[src/rtl/axi_weight_wr_serializer_pkg.sv]
// Shared constants, sizing helpers and serializer state encoding for the
// AXI-write to weight-RAM bridge.
package axi_weight_pkg;

   typedef enum logic {
      S_IDLE = 1'b0,
      S_EMIT = 1'b1
   } ser_state_e;

   function automatic int lanes(input int data_w, input int weight_w);
      return data_w / weight_w;
   endfunction

   function automatic int lane_bytes(input int weight_w);
      return weight_w / 8;
   endfunction

   function automatic int word_width(input int addr_w, input int data_w);
      return addr_w - $clog2(data_w / 8);
   endfunction

   // Values for the default 32-bit address / 64-bit beat / 16-bit weight build.
   localparam int L      = lanes(64, 16);
   localparam int B      = lane_bytes(16);
   localparam int WORD_W = word_width(32, 64);
   localparam int MASK_W = L;

endpackage

[src/rtl/axi_weight_wr_serializer_if.sv]
// AXI write-beat input and weight-RAM write output of the bridge.
interface axi_weight_wr_serializer_if #(
   parameter int AXI_ADDR_WIDTH = 32,
   parameter int AXI_DATA_WIDTH = 64,
   parameter int WEIGHT_WIDTH   = 16
);
   logic [AXI_DATA_WIDTH-1:0]   axi_wr_data;
   logic [AXI_ADDR_WIDTH-1:0]   axi_wr_addr;
   logic [AXI_DATA_WIDTH/8-1:0] axi_wr_strobe;
   logic                        axi_wr_en;
   logic                        axi_wr_ready;
   logic [WEIGHT_WIDTH-1:0]     weight_wr_data;
   logic [31:0]                 weight_wr_addr;
   logic                        weight_wr_en;

   modport slave (
      input  axi_wr_data, axi_wr_addr, axi_wr_strobe, axi_wr_en,
      output axi_wr_ready, weight_wr_data, weight_wr_addr, weight_wr_en
   );

   modport master (
      output axi_wr_data, axi_wr_addr, axi_wr_strobe, axi_wr_en,
      input  axi_wr_ready, weight_wr_data, weight_wr_addr, weight_wr_en
   );
endinterface

[src/rtl/axi_weight_wr_serializer_fifo.sv]
// Show-ahead FIFO (head visible on rdata_o) with occupancy count.
module weight_wr_fifo #(
   parameter int WIDTH = 8,
   parameter int DEPTH = 4,
   localparam int CW   = $clog2(DEPTH + 1)
) (
   input  logic             clk,
   input  logic             rst_n,
   input  logic             push_i,
   input  logic [WIDTH-1:0] wdata_i,
   input  logic             pop_i,
   output logic [WIDTH-1:0] rdata_o,
   output logic [CW-1:0]    count_o,
   output logic             full_o,
   output logic             empty_o
);
   localparam int PW = (DEPTH > 1) ? $clog2(DEPTH) : 1;

   logic [WIDTH-1:0] mem_q [DEPTH];
   logic [PW-1:0]    wptr_q, rptr_q;
   logic [CW-1:0]    count_q;
   logic             do_push, do_pop;

   assign full_o  = (count_q == CW'(DEPTH));
   assign empty_o = (count_q == '0);
   assign do_push = push_i & ~full_o;
   assign do_pop  = pop_i & ~empty_o;
   assign rdata_o = mem_q[rptr_q];
   assign count_o = count_q;

   always_ff @(posedge clk) begin
      if (do_push) mem_q[wptr_q] <= wdata_i;
   end

   always_ff @(posedge clk or negedge rst_n) begin
      if (!rst_n) begin
         wptr_q  <= '0;
         rptr_q  <= '0;
         count_q <= '0;
      end else begin
         if (do_push) wptr_q <= wptr_q + 1'b1;
         if (do_pop)  rptr_q <= rptr_q + 1'b1;
         case ({do_push, do_pop})
            2'b10:   count_q <= count_q + 1'b1;
            2'b01:   count_q <= count_q - 1'b1;
            default: count_q <= count_q;
         endcase
      end
   end
endmodule

[src/rtl/axi_weight_wr_serializer.sv]
// Buffers packed-weight AXI beats and writes them one weight per clock into
// the weight RAM. Optional macro WEIGHT_LOAD_DONE_EN adds the load_done output.
module axi_weight_wr_serializer
   import axi_weight_pkg::*;
#(
   parameter int NUM_WEIGHTS    = 76976,
   parameter int AXI_BASE_ADDR  = 393728,
   parameter int AXI_ADDR_WIDTH = 32,
   parameter int AXI_DATA_WIDTH = 64,
   parameter int WEIGHT_WIDTH   = 16,
   parameter int FIFO_DEPTH     = 4
) (
   input  logic                        clk,
   input  logic                        rst_n,
   axi_weight_wr_serializer_if.slave   bus
`ifdef WEIGHT_LOAD_DONE_EN
   ,
   output logic                        load_done
`endif
);
   localparam int NL  = lanes(AXI_DATA_WIDTH, WEIGHT_WIDTH);
   localparam int NB  = lane_bytes(WEIGHT_WIDTH);
   localparam int OFF = $clog2(AXI_DATA_WIDTH / 8);
   localparam int WW  = word_width(AXI_ADDR_WIDTH, AXI_DATA_WIDTH);
   localparam int LW  = $clog2(NL);
   localparam int EW  = WW + AXI_DATA_WIDTH + NL;
   // One spare bit so word*NL+i never wraps before the range compare.
   localparam int IW  = (((WW + LW) > 32) ? (WW + LW) : 32) + 1;
   localparam logic [IW-1:0]             NUM_W = IW'(NUM_WEIGHTS);
   localparam logic [AXI_ADDR_WIDTH-1:0] BASE  = AXI_ADDR_WIDTH'(AXI_BASE_ADDR);

   // Beat decode: NL is a power of two, so word*NL+i is {word, i}.
   logic [AXI_ADDR_WIDTH-1:0] rel_addr;
   logic [WW-1:0]             in_word;
   logic [NL-1:0]             in_mask;
   logic                      in_range;

   assign rel_addr = bus.axi_wr_addr - BASE;
   assign in_word  = WW'(rel_addr >> OFF);
   assign in_range = (bus.axi_wr_addr >= BASE);

   always_comb begin
      in_mask = '0;
      for (int i = 0; i < NL; i++)
         in_mask[i] = in_range && (&bus.axi_wr_strobe[i*NB +: NB]) &&
                      (IW'({in_word, LW'(i)}) < NUM_W);
   end

   logic [EW-1:0]             head;
   logic [$clog2(FIFO_DEPTH+1)-1:0] fifo_count;
   logic                      fifo_full, fifo_empty, push, pop;
   logic [WW-1:0]             h_word;
   logic [AXI_DATA_WIDTH-1:0] h_data;
   logic [NL-1:0]             h_mask;

   assign bus.axi_wr_ready = (fifo_count != FIFO_DEPTH[$bits(fifo_count)-1:0]);
   assign push = bus.axi_wr_en & ~fifo_full & (|in_mask);
   assign {h_word, h_data, h_mask} = head;

   weight_wr_fifo #(.WIDTH(EW), .DEPTH(FIFO_DEPTH)) u_fifo (
      .clk     (clk),
      .rst_n   (rst_n),
      .push_i  (push),
      .wdata_i ({in_word, bus.axi_wr_data, in_mask}),
      .pop_i   (pop),
      .rdata_o (head),
      .count_o (fifo_count),
      .full_o  (fifo_full),
      .empty_o (fifo_empty)
   );

   ser_state_e                state_q, state_d;
   logic [WW-1:0]             word_q, word_d, src_word;
   logic [AXI_DATA_WIDTH-1:0] data_q, data_d, src_data;
   logic [NL-1:0]             rem_q, rem_d, src_mask, left;
   logic [LW-1:0]             lane;
   logic                      wen_q, wen_d;
   logic [WEIGHT_WIDTH-1:0]   wdata_q, wdata_d;
   logic [31:0]               waddr_q, waddr_d;

   always_ff @(posedge clk or negedge rst_n) begin
      if (!rst_n) begin
         state_q <= S_IDLE;
         word_q  <= '0;
         data_q  <= '0;
         rem_q   <= '0;
         wen_q   <= 1'b0;
         wdata_q <= '0;
         waddr_q <= '0;
      end else begin
         state_q <= state_d;
         word_q  <= word_d;
         data_q  <= data_d;
         rem_q   <= rem_d;
         wen_q   <= wen_d;
         wdata_q <= wdata_d;
         waddr_q <= waddr_d;
      end
   end

   // IDLE emits straight from the FIFO head; EMIT works off the held copy,
   // and reloads from the head on its last lane so entries run back to back.
   always_comb begin
      state_d  = state_q;
      word_d   = word_q;
      data_d   = data_q;
      rem_d    = rem_q;
      wen_d    = 1'b0;
      wdata_d  = wdata_q;
      waddr_d  = waddr_q;
      pop      = 1'b0;
      src_word = word_q;
      src_data = data_q;
      src_mask = rem_q;
      if (state_q == S_IDLE) begin
         src_word = h_word;
         src_data = h_data;
         src_mask = fifo_empty ? '0 : h_mask;
      end
      lane = '0;
      for (int i = NL - 1; i >= 0; i--)
         if (src_mask[i]) lane = LW'(i);
      left = src_mask & ~(NL'(1) << lane);
      if (src_mask != '0) begin
         wen_d   = 1'b1;
         wdata_d = src_data[lane*WEIGHT_WIDTH +: WEIGHT_WIDTH];
         waddr_d = 32'({src_word, lane});
         if (state_q == S_IDLE) begin
            pop    = 1'b1;
            word_d = h_word;
            data_d = h_data;
         end
         if (left != '0) begin
            rem_d   = left;
            state_d = S_EMIT;
         end else if (state_q == S_EMIT && !fifo_empty) begin
            pop     = 1'b1;
            word_d  = h_word;
            data_d  = h_data;
            rem_d   = h_mask;
            state_d = S_EMIT;
         end else begin
            rem_d   = '0;
            state_d = S_IDLE;
         end
      end
   end

   assign bus.weight_wr_en   = wen_q;
   assign bus.weight_wr_data = wdata_q;
   assign bus.weight_wr_addr = waddr_q;

`ifdef WEIGHT_LOAD_DONE_EN
   logic [31:0] wcnt_q, wcnt_d;
   logic        done_q;

   always_comb begin
      wcnt_d = wcnt_q;
      if (wen_q && wcnt_q != 32'(NUM_WEIGHTS)) wcnt_d = wcnt_q + 32'd1;
   end

   always_ff @(posedge clk or negedge rst_n) begin
      if (!rst_n) begin
         wcnt_q <= '0;
         done_q <= 1'b0;
      end else begin
         wcnt_q <= wcnt_d;
         done_q <= (wcnt_d == 32'(NUM_WEIGHTS));
      end
   end

   assign load_done = done_q;
`endif
endmodule
[src/flat_wrapper.sv]
// flat-port wrapper written by rule: the top's interface ports become plain ports
module axi_weight_wr_serializer_flat import axi_weight_pkg::*;
#(
   parameter int NUM_WEIGHTS    = 76976,
   parameter int AXI_BASE_ADDR  = 393728,
   parameter int AXI_ADDR_WIDTH = 32,
   parameter int AXI_DATA_WIDTH = 64,
   parameter int WEIGHT_WIDTH   = 16,
   parameter int FIFO_DEPTH     = 4
)
  (clk, rst_n, bus_axi_wr_data, bus_axi_wr_addr, bus_axi_wr_strobe, bus_axi_wr_en, bus_axi_wr_ready, bus_weight_wr_data, bus_weight_wr_addr, bus_weight_wr_en);
  axi_weight_wr_serializer_if #(.AXI_ADDR_WIDTH(AXI_ADDR_WIDTH), .AXI_DATA_WIDTH(AXI_DATA_WIDTH), .WEIGHT_WIDTH(WEIGHT_WIDTH)) bus_i ();
  input  logic clk;
  input  logic rst_n;
  input wire logic [$bits(bus_i.axi_wr_data)-1:0] bus_axi_wr_data;
  input wire logic [$bits(bus_i.axi_wr_addr)-1:0] bus_axi_wr_addr;
  input wire logic [$bits(bus_i.axi_wr_strobe)-1:0] bus_axi_wr_strobe;
  input wire logic [$bits(bus_i.axi_wr_en)-1:0] bus_axi_wr_en;
  output wire logic [$bits(bus_i.axi_wr_ready)-1:0] bus_axi_wr_ready;
  output wire logic [$bits(bus_i.weight_wr_data)-1:0] bus_weight_wr_data;
  output wire logic [$bits(bus_i.weight_wr_addr)-1:0] bus_weight_wr_addr;
  output wire logic [$bits(bus_i.weight_wr_en)-1:0] bus_weight_wr_en;
  assign bus_i.axi_wr_data = bus_axi_wr_data;
  assign bus_i.axi_wr_addr = bus_axi_wr_addr;
  assign bus_i.axi_wr_strobe = bus_axi_wr_strobe;
  assign bus_i.axi_wr_en = bus_axi_wr_en;
  assign bus_axi_wr_ready = bus_i.axi_wr_ready;
  assign bus_weight_wr_data = bus_i.weight_wr_data;
  assign bus_weight_wr_addr = bus_i.weight_wr_addr;
  assign bus_weight_wr_en = bus_i.weight_wr_en;
  axi_weight_wr_serializer #(.NUM_WEIGHTS(NUM_WEIGHTS), .AXI_BASE_ADDR(AXI_BASE_ADDR), .AXI_ADDR_WIDTH(AXI_ADDR_WIDTH), .AXI_DATA_WIDTH(AXI_DATA_WIDTH), .WEIGHT_WIDTH(WEIGHT_WIDTH), .FIFO_DEPTH(FIFO_DEPTH)) u_core (.clk(clk), .rst_n(rst_n), .bus(bus_i));
endmodule
[config.mk]
export PLATFORM = asap7
export DESIGN_NAME = axi_weight_wr_serializer_flat
export DESIGN_NICKNAME = d
export VERILOG_FILES = /design/src/rtl/axi_weight_wr_serializer_pkg.sv /design/src/rtl/axi_weight_wr_serializer_if.sv /design/src/rtl/axi_weight_wr_serializer_fifo.sv /design/src/rtl/axi_weight_wr_serializer.sv /design/src/flat_wrapper.sv
export SDC_FILE = /design/constraint.sdc
export NUM_CORES = 1
export LEC_CHECK = 0
export BUFFER_PORTS_ARGS = -buffer_cell BUFx2_ASAP7_75t_R
export CAP_MARGIN = 20
export CORE_MARGIN = 1.2
export CORE_UTILIZATION = 60
export CORNER = TC
export CTS_CLUSTER_DIAMETER = 5
export DETAILED_ROUTE_END_ITERATION = 16
export MAX_ROUTING_LAYER = M5
export PLACE_DENSITY = 0.8
export SLEW_MARGIN = 20
export SYNTH_ARGS = -nofsm -noshare
export SYNTH_HDL_FRONTEND = slang
export SYNTH_SLANG_ARGS = --single-unit
export TNS_END_PERCENT = 20
[constraint.sdc]
# times in ps, capacitances in fF
create_clock -name clk -period 930 [get_ports clk]
set_input_delay 0 -clock clk [delete_from_list [all_inputs] [get_ports clk]]
set_output_delay 0 -clock clk [all_outputs]
set_load 2 [all_outputs]
==> out/results.tsv, run 1 <==
metric	value	unit
filler cell count in the final layout	2860	
fraction of the yosys area taken by sequential cells	0.4543	
post-route fraction of the period consumed by the critical path	0.7478	
clock insertion delay at the later pin of the skew report	97	ps
average cell area after synthesis	0.1323	um^2
total routed wirelength	8.589	mm
clock tree from TritonCTS	built	
Gate power share	0.068	
Pwr Density	3804	nW/um^2
post-layout min period	695.4	ps
post-cts repair resize count	0	
portion of synthesized cell area occupied by the leading cell type	0.3003	
vias in the first global route	26710	
number of nets with antenna violations after routing	0	
worst hold slack	3.795	ps
pin count of the biggest net entering global routing	136	
failing checks	max-slew violations	
quantity of I/O buffers inserted on ports	152	
number of buffers inserted during clock tree synthesis	68	
final instance count without filler cells	3717	
die height	27.46	um
hold violation count in the final report	0	
detailed-route DRC error count	0	
overall global routing resource usage	0.1750	
routed length per placed instance	2.311	um
worst setup path category	register to register	
number of detailed-route iterations in the first pass	4	
final max-slew violation count	38	
Worst-Margin Slew	380.7	ps
Clock Power Share	0.546	
via density per instance	7.720	
synth top area cells	DFFHQNx1_ASAP7_75t_R 30%, DFFASRHQNx1_ASAP7_75t_R 15%, OA21x2_ASAP7_75t_R 12%, NAND2x1_ASAP7_75t_R 9.8%, OA211x2_ASAP7_75t_R 6.5%	
maximum clock frequency	1.438	GHz
Final Net Count	3588	
startpoint types	register	
Core Area	621.1	um^2
cell leakage power	476.3	nW
cell with the most instances after synthesis	OA21x2_ASAP7_75t_R	
cell-internal power	1.316	mW
Synth Instances	2847	
die width	27.46	um
number of sinks on the clock net	541	
share of total power in sequential cells	0.386	
Sw Pwr	0.3974	mW
final critical-path setup slack	234.6	ps
clock-pin slew on the worst setup and hold paths	12	ps
Slew headroom	-0.1897	
Max IR drop VDD	0.002086	V
run status	finished, violations left	
Tot Pwr	1.714	mW
Placed Cells	3141	
Detailed Route Iter0 Violations	606	
distinct cell type count after synthesis	40	
antenna diode instance count	0	
Worst Path Max Fanout	98	
# Max-Cap Violations	0	
Async S/R FF share, synth	0.2828	
total via count in the routed design	28690	
nature of the critical path endpoint	register	
number of storage elements in the synthesis netlist	541	
Final Wtd Congestion	0.6277	
Net Sw Frac	0.2318	
Total Neg Setup Slack	0	ps
initial core utilization	0.6066	
num rows	92	
first-pass GRT wire length	13.50	mm
hold-fix buffer count after cts	444	
worst-case setup slack after placement	303.0	ps
most used flip-flop cell after synthesis	DFFHQNx1_ASAP7_75t_R	
setup repair after global routing missed its margin	false	
total setup violations reported at the end of the flow	0	
cell type contributing the most total cell area after synthesis	DFFHQNx1_ASAP7_75t_R	
class of the tightest hold or removal check	input pin to asynchronous set/reset pin	
Top-Level Pins	157	
critical path data required time	1000	ps
deepest clock path buffer count	3	
sum of net half-perimeters after detailed placement	4.804	mm
Area Overhead vs Synth	19.61	%
floorplan die area	753.9	um^2
H-tree Lvls	3	
worst setup skew after layout	9.862	ps
master cell of the clock root buffer	BUFx8_ASAP7_75t_R	
total number of yosys warnings	1	
total grt overflow	0	
share of cells above drive strength 1	0.4297	
most common library cells after synthesis	460 x OA21x2_ASAP7_75t_R, 420 x NAND2x1_ASAP7_75t_R, 388 x DFFHQNx1_ASAP7_75t_R, 282 x INVx1_ASAP7_75t_R, 241 x OR3x1_ASAP7_75t_R	
worst endpoint data arrival time	766	ps
number of setup buffers added after CTS	0	
post-synthesis cell area	376.7	um^2
layout make-up:
class,instances,area [um^2],share of cell area
repair buffers,632,48.41,0.1074
flip-flops and latches,541,171.1,0.3798
clock buffers,94,25.85,0.05737
tie cells,154,6.736,0.01495
multi-input cells,1802,175.7,0.3900
inverters,282,12.42,0.02757
well taps,184,5.365,0.01191
clock inverters,28,4.943,0.01097
worst max-delay path, stage by stage, from the launching register on:
cell,delay [ps]
DFFASRHQNx1_ASAP7_75t_R,68
BUFx6f_ASAP7_75t_R,56
OA211x2_ASAP7_75t_R,81
OAI21x1_ASAP7_75t_R,24
AND4x1_ASAP7_75t_R,79
AO21x1_ASAP7_75t_R,41
AO31x2_ASAP7_75t_R,81
BUFx10_ASAP7_75t_R,62
OA21x2_ASAP7_75t_R,59
routing by layer:
layer / vias to the layer above / global-route usage / wire length [um]
M7: - / - / 0
M3: 2050 / 0.2887 / 4361
M5: 0 / 0.02445 / 185
M6: 0 / - / 0
M1: 10680 / - / -
M4: 190 / 0.03046 / 1075
M2: 15770 / 0.3091 / 2966
sequential cells by signal (all words and copies together), names as in the netlist:
| name | flops |
|---|---|
| u_core.bus.weight_wr_addr | 31 |
| u_core.bus.weight_wr_data | 16 |
| u_core.bus.weight_wr_en | 1 |
| u_core.data_q | 64 |
| u_core.rem_q | 4 |
| u_core.state_q | 1 |
| u_core.u_fifo.count_o | 3 |
| u_core.u_fifo.mem_q | 388 |
| u_core.u_fifo.rptr_q | 2 |
| u_core.u_fifo.wptr_q | 2 |
| u_core.word_q | 29 |
through the flow:
step	area (um^2)	util
after floorplan	383.4	-
after global placement	385.3	0.6204
after detailed placement	385.3	0.6204
after CTS	448.5	0.7221
after global routing	450.6	0.7256
final	450.6	0.7256
path summary, 6_finish.rpt:
path                                                 startpoint                                        end  slack [ps]  depth (start not counted)
max                         u_core.u_fifo.rptr_q[0]$_DFFE_PN0P_              u_core.word_q[11]$_DFFE_PN0P_         235                          8
min                                                       rst_n              u_core.word_q[20]$_DFFE_PN0P_           4                          6
max reg2reg                 u_core.u_fifo.rptr_q[0]$_DFFE_PN0P_              u_core.word_q[11]$_DFFE_PN0P_         235                          8
min reg2reg                u_core.u_fifo.mem_q[2][88]$_DFFE_PP_       u_core.u_fifo.mem_q[2][88]$_DFFE_PP_          54                          1
max in group asynchronous                                 rst_n  u_core.bus.weight_wr_addr[15]$_DFFE_PN0P_         819                          8
min in group clk                            bus_axi_wr_addr[13]       u_core.u_fifo.mem_q[1][78]$_DFFE_PP_           4                          5
cells by family (layout without fill, tap and decap cells):
kind of cell | after synthesis | in the layout | synth area share
XOR/XNOR | 14 | 14 | 0.005960
flip-flops | 541 | 541 | 0.4543
AO/OA/AOI/OAI | 900 | 900 | 0.2517
other | 2 | 154 | 0.0002322
AND/OR/NAND/NOR | 888 | 888 | 0.2088
buffers and inverters | 502 | 1036 | 0.07895
cells in the final DEF (no fill, tap or decap), drive strengths merged:
cell and instances:
AND2 12, AND3 27, AND4 4, AND5 3, AO21 156, AO22 2
AO221 10, AO222 3, AO31 1, AOI21 11, AOI211 2, AOI22 1
BUF 726, CKINVDC 10, DFFASRHQN 153, DFFHQN 388, INV 300, NAND2 424
NAND3 1, NOR2 107, OA21 460, OA211 210, OA222 2, OA31 2
OAI21 39, OAI22 1, OR2 51, OR3 241, OR4 15, OR5 3
TIEHI 153, TIELO 1, XNOR2 13, XOR2 1
power by group through the flow:
stage               Clock (mW)  Combinational (mW)  Sequential (mW)
global route             0.960               0.121            0.662
detailed placement           0              0.0863            0.678
finish                   0.936               0.116            0.662
floorplan                    0              0.0617            0.677
CTS                      0.935               0.112            0.663
global placement             0              0.0854            0.678
No activity file was read; power rests on OpenSTA's default activity.
==> run 2, diff against run 1 <==
ABC_AREA = 1   (was default)
CORE_UTILIZATION = 56   (was 60)
PLACE_DENSITY = 0.79   (was 0.8)
clock period = 620 ps   (was 930 ps; I/O delays follow)
==> run 2 against run 1 <==
The run ends with negative hold slack unresolved. First-iteration DRC count rose by 8.9%. Critical path depth up 15. Sequential cell count did not move. Count of clock-buffer cells in the layout down 7. Setup slack got worse by 200 ps. Clock power grew 45%. Combinational power decreased by 4%. Largest power group unchanged. Utilization down 5.5 points. Die area rose by 16%. Sequential share of layout area fell by 3.1 points. Sequential power grew 37%. Critical path type is now input pin to register.
==> out/results.tsv, run 2 <==
metric	value	unit	change
average cell area after synthesis	0.1267	um^2	was 0.1323 um^2
vias in the first global route	28660		was 26710
number of buffers inserted during clock tree synthesis	67		was 68
final instance count without filler cells	4233		was 3717
number of storage elements in the synthesis netlist	541		unchanged
setup repair after global routing missed its margin	false		unchanged
deepest clock path buffer count	3		unchanged
master cell of the clock root buffer	BUFx8_ASAP7_75t_R		unchanged
Final Net Count	4035		was 3588
total grt overflow	0		unchanged
Final Instance Area	490.9	um^2	was 450.6 um^2
maximum cell stage delay along the critical path	49	ps	was 81 ps
slowest cell on the critical path	OAI21x1_ASAP7_75t_R		was AO31x2_ASAP7_75t_R
worst setup skew after layout	10.94	ps	was 9.862 ps
core utilization of the finished layout	0.6706		was 0.7256
maximum clock frequency	1.702	GHz	
final critical-path setup slack	32.59	ps	was 234.6 ps
die height	29.57	um	was 27.46 um
post-route fraction of the period consumed by the critical path	0.9474		
nature of the critical path endpoint	register		unchanged
antenna diode instance count	0		unchanged
commonest non-fill, non-tap cell in the layout	AO21x1_ASAP7_75t_R		was BUFx2_ASAP7_75t_R
total routed wirelength	9.146	mm	was 8.589 mm
register with the most flip-flops	u_core.u_fifo.mem_q		unchanged
post-synthesis cell area	413.5	um^2	was 376.7 um^2
floorplan die area	874.6	um^2	was 753.9 um^2
max reg flops	388		unchanged
critical path data required time	699	ps	was 1000 ps
# Max-Cap Violations	0		unchanged
fraction of the yosys area taken by sequential cells	0.4138		was 0.4543
overall global routing resource usage	0.1635		was 0.1750
failing checks	negative hold slack		was max-slew violations
Slew headroom	0.1421		was -0.1897
startpoint types	input pin		was register
sum of net half-perimeters after detailed placement	5.370	mm	was 4.804 mm
worst endpoint data arrival time	666	ps	was 766 ps
first-pass GRT wire length	14.51	mm	was 13.50 mm
quantity of I/O buffers inserted on ports	152		unchanged
Worst-Margin Slew	274.5	ps	was 380.7 ps
cell with the most instances after synthesis	AO21x1_ASAP7_75t_R		was OA21x2_ASAP7_75t_R
number of nets with antenna violations after routing	0		unchanged
Pwr Density	4840	nW/um^2	was 3804 nW/um^2
synth top area cells	DFFHQNx1_ASAP7_75t_R 27%, DFFASRHQNx1_ASAP7_75t_R 14%, AO21x1_ASAP7_75t_R 14%, OAI21x1_ASAP7_75t_R 12%, NOR2x1_ASAP7_75t_R 5.0%		was DFFHQNx1_ASAP7_75t_R 30%, DFFASRHQNx1_ASAP7_75t_R 15%, OA21x2_ASAP7_75t_R 12%, NAND2x1_ASAP7_75t_R 9.8%, OA211x2_ASAP7_75t_R 6.5%
Detailed Route Iter0 Violations	660		was 606
number of sinks on the clock net	541		unchanged
final max-slew violation count	0		was 38
cell type contributing the most total cell area after synthesis	DFFHQNx1_ASAP7_75t_R		unchanged
cell leakage power	489.1	nW	was 476.3 nW
total via count in the routed design	30690		was 28690
most common library cells after synthesis	653 x AO21x1_ASAP7_75t_R, 460 x INVx1_ASAP7_75t_R, 421 x OAI21x1_ASAP7_75t_R, 388 x DFFHQNx1_ASAP7_75t_R, 237 x NOR2x1_ASAP7_75t_R		was 460 x OA21x2_ASAP7_75t_R, 420 x NAND2x1_ASAP7_75t_R, 388 x DFFHQNx1_ASAP7_75t_R, 282 x INVx1_ASAP7_75t_R, 241 x OR3x1_ASAP7_75t_R
worst-case setup slack after placement	70.79	ps	was 303.0 ps
Max IR drop VDD	0.003324	V	was 0.002086 V
detailed-route DRC error count	0		unchanged
clock insertion delay at the later pin of the skew report	99	ps	was 97 ps
filler cell count in the final layout	3629		was 2860
post-layout min period	587.4	ps	
hold violation count in the final report	4		was 0
Top-Level Pins	157		unchanged
routed length per placed instance	2.161	um	was 2.311 um
num rows	100		was 92
most used flip-flop cell after synthesis	DFFHQNx1_ASAP7_75t_R		unchanged
Total Neg Setup Slack	0	ps	unchanged
Synth Instances	3264		was 2847
Placed Cells	3629		was 3141
Tot Pwr	2.376	mW	was 1.714 mW
initial core utilization	0.5650		was 0.6066
run status	finished, violations left		unchanged
number of detailed-route iterations in the first pass	4		unchanged
H-tree Lvls	3		unchanged
via density per instance	7.251		was 7.720
Final Wtd Congestion	0.6155		was 0.6277
critical path cell sequence	BUFx2, BUFx2, BUFx2, BUFx2, BUFx2, BUFx2, NOR2x2, NAND2x2, OAI21x1, NAND2x2, OR2x2, NAND2x2, NOR2x1, NAND3x1, NOR2x2, OAI21x1, AOI21x1, NAND2x2, BUFx6f, BUFx6f, OAI21x1, OAI21x1, BUFx2		was BUFx6f, OA211x2, OAI21x1, AND4x1, AO21x1, AO31x2, BUFx10, OA21x2
Top cell by count, worst path	BUFx2_ASAP7_75t_R		
Worst setup startpoint	bus_axi_wr_addr[9]		was u_core.u_fifo.rptr_q[0]$_DFFE_PN0P_
die width	29.57	um	was 27.46 um
most frequent cells in the layout	653 x AO21x1_ASAP7_75t_R, 633 x BUFx2_ASAP7_75t_R, 454 x INVx1_ASAP7_75t_R, 421 x OAI21x1_ASAP7_75t_R, 388 x DFFHQNx1_ASAP7_75t_R		was 606 x BUFx2_ASAP7_75t_R, 460 x OA21x2_ASAP7_75t_R, 420 x NAND2x1_ASAP7_75t_R, 388 x DFFHQNx1_ASAP7_75t_R, 278 x INVx1_ASAP7_75t_R
worst setup path category	input pin to register		was register to register
share of cells above drive strength 1	0.2617		was 0.4297
pin count of the biggest net entering global routing	131		was 136
Worst Path Max Fanout	47		was 98
portion of synthesized cell area occupied by the leading cell type	0.2736		was 0.3003
total number of yosys warnings	1		unchanged
clock-pin slew on the worst setup and hold paths	12	ps	about the same
distinct cell type count after synthesis	31		was 40
hold-fix buffer count after cts	480		was 444
class of the tightest hold or removal check	input pin to asynchronous set/reset pin		unchanged
total setup violations reported at the end of the flow	0		unchanged
launch point of the worst reg-to-reg path	u_core.u_fifo.rptr_q[1]$_DFFE_PN0P_		was u_core.u_fifo.rptr_q[0]$_DFFE_PN0P_
Async S/R FF share, synth	0.2828		unchanged
worst hold slack	-0.7838	ps	was 3.795 ps
Core Area	731.9	um^2	was 621.1 um^2
clock tree from TritonCTS	built		unchanged
instance area at placement	426.4	um^2	was 385.3 um^2
number of setup buffers added after CTS	0		unchanged
Area Overhead vs Synth	18.69	%	was 19.61%
-- run 2: cell count changes in the layout (fill, tap and decap cells not counted), moves of 107 or more --
cell / before / now
AOI21x1_ASAP7_75t_R: 11 / 119
NAND2x1_ASAP7_75t_R: 420 / 196
NOR2x1_ASAP7_75t_R: 107 / 237
AO21x1_ASAP7_75t_R: 156 / 653
OR3x1_ASAP7_75t_R: 241 / 7
INVx1_ASAP7_75t_R: 278 / 454
OAI21x1_ASAP7_75t_R: 39 / 421
OA21x2_ASAP7_75t_R: 460 / 73
AOI22x1_ASAP7_75t_R: 1 / 108
OA211x2_ASAP7_75t_R: 210 / 0
-- run 2: metal layers --
layer	vias to the layer above	wire length, um	GRT usage
M3	1949	4625	0.2653
M2	16680	3257	0.3014
M1	11860	-	-
M5	0	192	0.02009
M7	-	0	-
M4	201	1070	0.02237
M6	0	0	-
-- run 2: final cells by class --
type / count / area, um^2 / share of cell area
Tie cell: 154 / 6.736 / 0.01372
Multi-Input combinational cell: 2006 / 202.3 / 0.4122
Clock buffer: 87 / 23.74 / 0.04836
Clock inverter: 36 / 5.147 / 0.01049
Tap cell: 251 / 7.319 / 0.01491
Sequential cell: 541 / 171.1 / 0.3487
Inverter: 462 / 20.48 / 0.04173
Timing Repair Buffer: 696 / 53.96 / 0.1099
-- run 2: logic make-up (layout without fill, tap and decap cells) --
group           after synthesis  after routing  share of synthesized area
compound gates             1390           1390                     0.3533
buf+inv                     715           1281                    0.09671
simple gates                599            599                     0.1294
flops                       541            541                     0.4138
xor+xnor                     17             17                   0.006593
other cells                   2            154                  0.0002115
-- run 2: where the power goes --
| group | internal [mW] | switching, mW |
|---|---|---|
| Sequential | 0.907 | 0.000809 |
| Combinational | 0.0517 | 0.0593 |
| Clock | 0.836 | 0.520 |
| Total | 1.79 | 0.580 |
-- run 2: worst paths after layout --
kind                                                         to  slack (ps)  cells after the start
hold reg to reg            u_core.u_fifo.mem_q[1][91]$_DFFE_PP_          50                      1
hold / removal                    u_core.word_q[26]$_DFFE_PN0P_        -0.8                      6
setup reg to reg                  u_core.data_q[32]$_DFFE_PN0P_          51                     13
setup / recovery           u_core.u_fifo.mem_q[0][67]$_DFFE_PP_          33                     23
min in group clk           u_core.u_fifo.mem_q[2][11]$_DFFE_PP_           5                      7
max in group asynchronous         u_core.data_q[10]$_DFFE_PN0P_         540                      6
-- run 2: critical path, delay by kind of cell --
family	cells	cell delay [ps]
and+or+nand+nor	9	243
buffers and inverters	9	217
AOI/OAI and AO/OA	5	136
==> run 3, diff against run 2 <==
BUFFER_PORTS_ARGS = -buffer_cell BUFx4_ASAP7_75t_R   (was -buffer_cell BUFx2_ASAP7_75t_R)
==> run 3 against run 2 <==
Cell area increased by 1.0%. Die area unchanged. Largest power group unchanged. The flow now finishes without violations. Routed wire length shrank 2.3%. Combinational power grew 4%. Critical path type unchanged. Count of clock-buffer cells in the layout increased by 16. Global-route usage fell by 0.33 points. First-iteration DRC count grew 7.0%. Via count decreased by 0.71%. Critical path depth unchanged. Setup slack worse by 13 ps.
==> out/results.tsv, run 3 (synthesis results as in run 2) <==
metric	value	unit	change
Worst Path Max Fanout	24		was 47
worst reg2reg path depth	11		was 13
die height	29.57	um	unchanged
number of buffers inserted during clock tree synthesis	72		was 67
Total Neg Setup Slack	0	ps	unchanged
Worst-Margin Slew	261.0	ps	was 274.5 ps
# Max-Cap Violations	0		unchanged
pin count of the biggest net entering global routing	131		unchanged
critical path data required time	707	ps	was 699 ps
min-delay src	bus_axi_wr_data[62]		
antenna diode instance count	0		unchanged
most frequent cells in the layout	653 x AO21x1_ASAP7_75t_R, 454 x INVx1_ASAP7_75t_R, 444 x BUFx2_ASAP7_75t_R, 421 x OAI21x1_ASAP7_75t_R, 388 x DFFHQNx1_ASAP7_75t_R		was 653 x AO21x1_ASAP7_75t_R, 633 x BUFx2_ASAP7_75t_R, 454 x INVx1_ASAP7_75t_R, 421 x OAI21x1_ASAP7_75t_R, 388 x DFFHQNx1_ASAP7_75t_R
Final Wtd Congestion	0.6036		was 0.6155
instance area at placement	430.5	um^2	was 426.4 um^2
cell leakage power	499.1	nW	was 489.1 nW
Max IR drop VDD	0.003197	V	was 0.003324 V
core utilization of the finished layout	0.6773		was 0.6706
R2R setup slack	59	ps	was 51 ps
clock-pin slew on the worst setup and hold paths	11	ps	was 12 ps
Core Area	731.9	um^2	unchanged
area used by multi-input combinational logic	202.3	um^2	unchanged
post-cts repair resize count	0		
total grt overflow	0		unchanged
Final Net Count	4000		was 4035
post-route fraction of the period consumed by the critical path	0.9677		was 0.9474
Worst setup startpoint	bus_axi_wr_addr[9]		unchanged
routed length per placed instance	2.126	um	was 2.161 um
worst hold endpoint	u_core.u_fifo.mem_q[1][66]$_DFFE_PP_		
Top-Level Pins	157		unchanged
filler cell count in the final layout	3570		was 3629
num rows	100		unchanged
via density per instance	7.249		was 7.251
total via count in the routed design	30480		was 30690
register with the most flip-flops	u_core.u_fifo.mem_q		unchanged
class of the tightest hold or removal check	input pin to register		was input pin to asynchronous set/reset pin
clock tree from TritonCTS	built		unchanged
deepest clock path buffer count	3		unchanged
Slew headroom	0.1844		was 0.1421
launch point of the worst reg-to-reg path	u_core.u_fifo.rptr_q[1]$_DFFE_PN0P_		unchanged
number of setup buffers added after CTS	0		unchanged
detailed-route DRC error count	0		unchanged
max reg flops	388		unchanged
final max-slew violation count	0		unchanged
run status	finished, final reports clean		was finished, violations left
post-layout min period	600.0	ps	was 587.4 ps
worst hold slack	4.299	ps	was -0.7838 ps
total routed wirelength	8.937	mm	was 9.146 mm
Final Instance Area	495.7	um^2	was 490.9 um^2
H-tree Lvls	3		unchanged
share of cells above drive strength 1	0.2563		was 0.2617
Area Overhead vs Synth	19.87	%	was 18.69%
commonest non-fill, non-tap cell in the layout	AO21x1_ASAP7_75t_R		unchanged
first-pass GRT wire length	14.19	mm	was 14.51 mm
maximum clock frequency	1.667	GHz	was 1.702 GHz
worst setup skew after layout	12.15	ps	was 10.94 ps
total setup violations reported at the end of the flow	0		unchanged
sum of net half-perimeters after detailed placement	5.315	mm	was 5.370 mm
destination of the worst register-to-register timing path	u_core.bus.weight_wr_data[5]$_DFFE_PN0P_		was u_core.data_q[32]$_DFFE_PN0P_
startpoint types	input pin		unchanged
quantity of I/O buffers inserted on ports	152		unchanged
floorplan die area	874.6	um^2	unchanged
number of sinks on the clock net	541		unchanged
overall global routing resource usage	0.1602		was 0.1635
worst endpoint data arrival time	687	ps	was 666 ps
initial core utilization	0.5650		unchanged
worst setup path category	input pin to register		unchanged
setup repair after global routing missed its margin	false		unchanged
nature of the critical path endpoint	register		unchanged
die width	29.57	um	unchanged
Detailed Route Iter0 Violations	706		was 660
hold violation count in the final report	0		was 4
sequential cell area	171.1	um^2	unchanged
Pwr Density	5057	nW/um^2	was 4840 nW/um^2
number of nets with antenna violations after routing	0		unchanged
final critical-path setup slack	20.02	ps	was 32.59 ps
master cell of the clock root buffer	BUFx8_ASAP7_75t_R		unchanged
number of detailed-route iterations in the first pass	4		unchanged
clock insertion delay at the later pin of the skew report	100	ps	was 99 ps
number of stages on the worst hold path	7		
vias in the first global route	27900		was 28660
worst-case setup slack after placement	56.65	ps	was 70.79 ps
==> run 3: changes by cell type in the layout (fill, tap and decap cells not counted), moves of 2 or more <==
cell / delta
BUFx2_ASAP7_75t_R: -189
BUFx4_ASAP7_75t_R: +150
BUFx16f_ASAP7_75t_R: +10
BUFx6f_ASAP7_75t_R: -7
BUFx3_ASAP7_75t_R: +6
BUFx10_ASAP7_75t_R: +5
BUFx4f_ASAP7_75t_R: +4
INVx8_ASAP7_75t_R: -4
INVx3_ASAP7_75t_R: -3
BUFx24_ASAP7_75t_R: -2
BUFx8_ASAP7_75t_R: -2
CKINVDCx10_ASAP7_75t_R: +2
CKINVDCx8_ASAP7_75t_R: +2
==> run 3: layer usage <==
metal | GRT usage | vias up | wire, um | share of wire
M1 | - | 11790 | - | -
M2 | 0.3014 | 16520 | 3287 | 0.37
M3 | 0.2509 | 1963 | 4386 | 0.49
M4 | 0.02563 | 201 | 1078 | 0.12
M5 | 0.02137 | 0 | 186 | 0.021
M6 | - | 0 | 0 | 0
M7 | - | - | 0 | 0
==> run 3: metrics by stage <==
stage	std cells	total power, mW
after floorplan	3416	0.9738
after global placement	3629	1.004
after detailed placement	3629	1.004
after CTS	4198	2.509
after global routing	4204	2.552
final	4204	2.507
==> run 3: how the worst max path moves through the flow <==
| stage | to | slack (ps) | depth (start not counted) |
|---|---|---|---|
| floorplan | u_core.u_fifo.count_o[1]$_DFFE_PN0P_ | 154 | 15 |
| finish | u_core.u_fifo.mem_q[2][30]$_DFFE_PP_ | 20 | 23 |
| global route | u_core.u_fifo.mem_q[2][30]$_DFFE_PP_ | 7 | 23 |
| global placement | u_core.u_fifo.mem_q[2][29]$_DFFE_PP_ | 63 | 17 |
| CTS | u_core.u_fifo.mem_q[2][34]$_DFFE_PP_ | 41 | 23 |
| detailed placement | u_core.u_fifo.mem_q[2][31]$_DFFE_PP_ | 57 | 17 |
==> run 3: critical path: stages <==
cell	delay [ps]
BUFx2_ASAP7_75t_R	15
BUFx2_ASAP7_75t_R	18
BUFx2_ASAP7_75t_R	18
BUFx4_ASAP7_75t_R	25
BUFx2_ASAP7_75t_R	19
BUFx2_ASAP7_75t_R	31
NOR2x2_ASAP7_75t_R	25
NAND2x2_ASAP7_75t_R	18
OAI21x1_ASAP7_75t_R	49
NAND2x2_ASAP7_75t_R	28
OR2x2_ASAP7_75t_R	41
NAND2x2_ASAP7_75t_R	19
NOR2x1_ASAP7_75t_R	15
NAND3x1_ASAP7_75t_R	29
NOR2x2_ASAP7_75t_R	30
OAI21x1_ASAP7_75t_R	15
AOI21x1_ASAP7_75t_R	31
NAND2x2_ASAP7_75t_R	54
NOR2x2_ASAP7_75t_R	25
INVx3_ASAP7_75t_R	53
BUFx3_ASAP7_75t_R	60
OAI21x1_ASAP7_75t_R	16
BUFx2_ASAP7_75t_R	22
==> run 3: repair_timing <==
action / in CTS / in global routing
hold buffers: 435 / 4
endpoints found under the hold margin: 431 / 7
setup endpoints to repair: 0 / 0
==> run 3: cell type report <==
cell class	count	area share
well taps	251	0.01476
flip-flops and latches	541	0.3452
clock buffers	103	0.05515
inverters	462	0.04132
clock inverters	31	0.01062
tie cells	154	0.01359
multi-input cells	2006	0.4081
repair buffers	656	0.1112
==> run 3: report_power, final <==
group | internal, mW | switching (mW)
combinational | 0.0563 | 0.0584
sequential | 0.908 | 0.000785
clock | 0.948 | 0.536
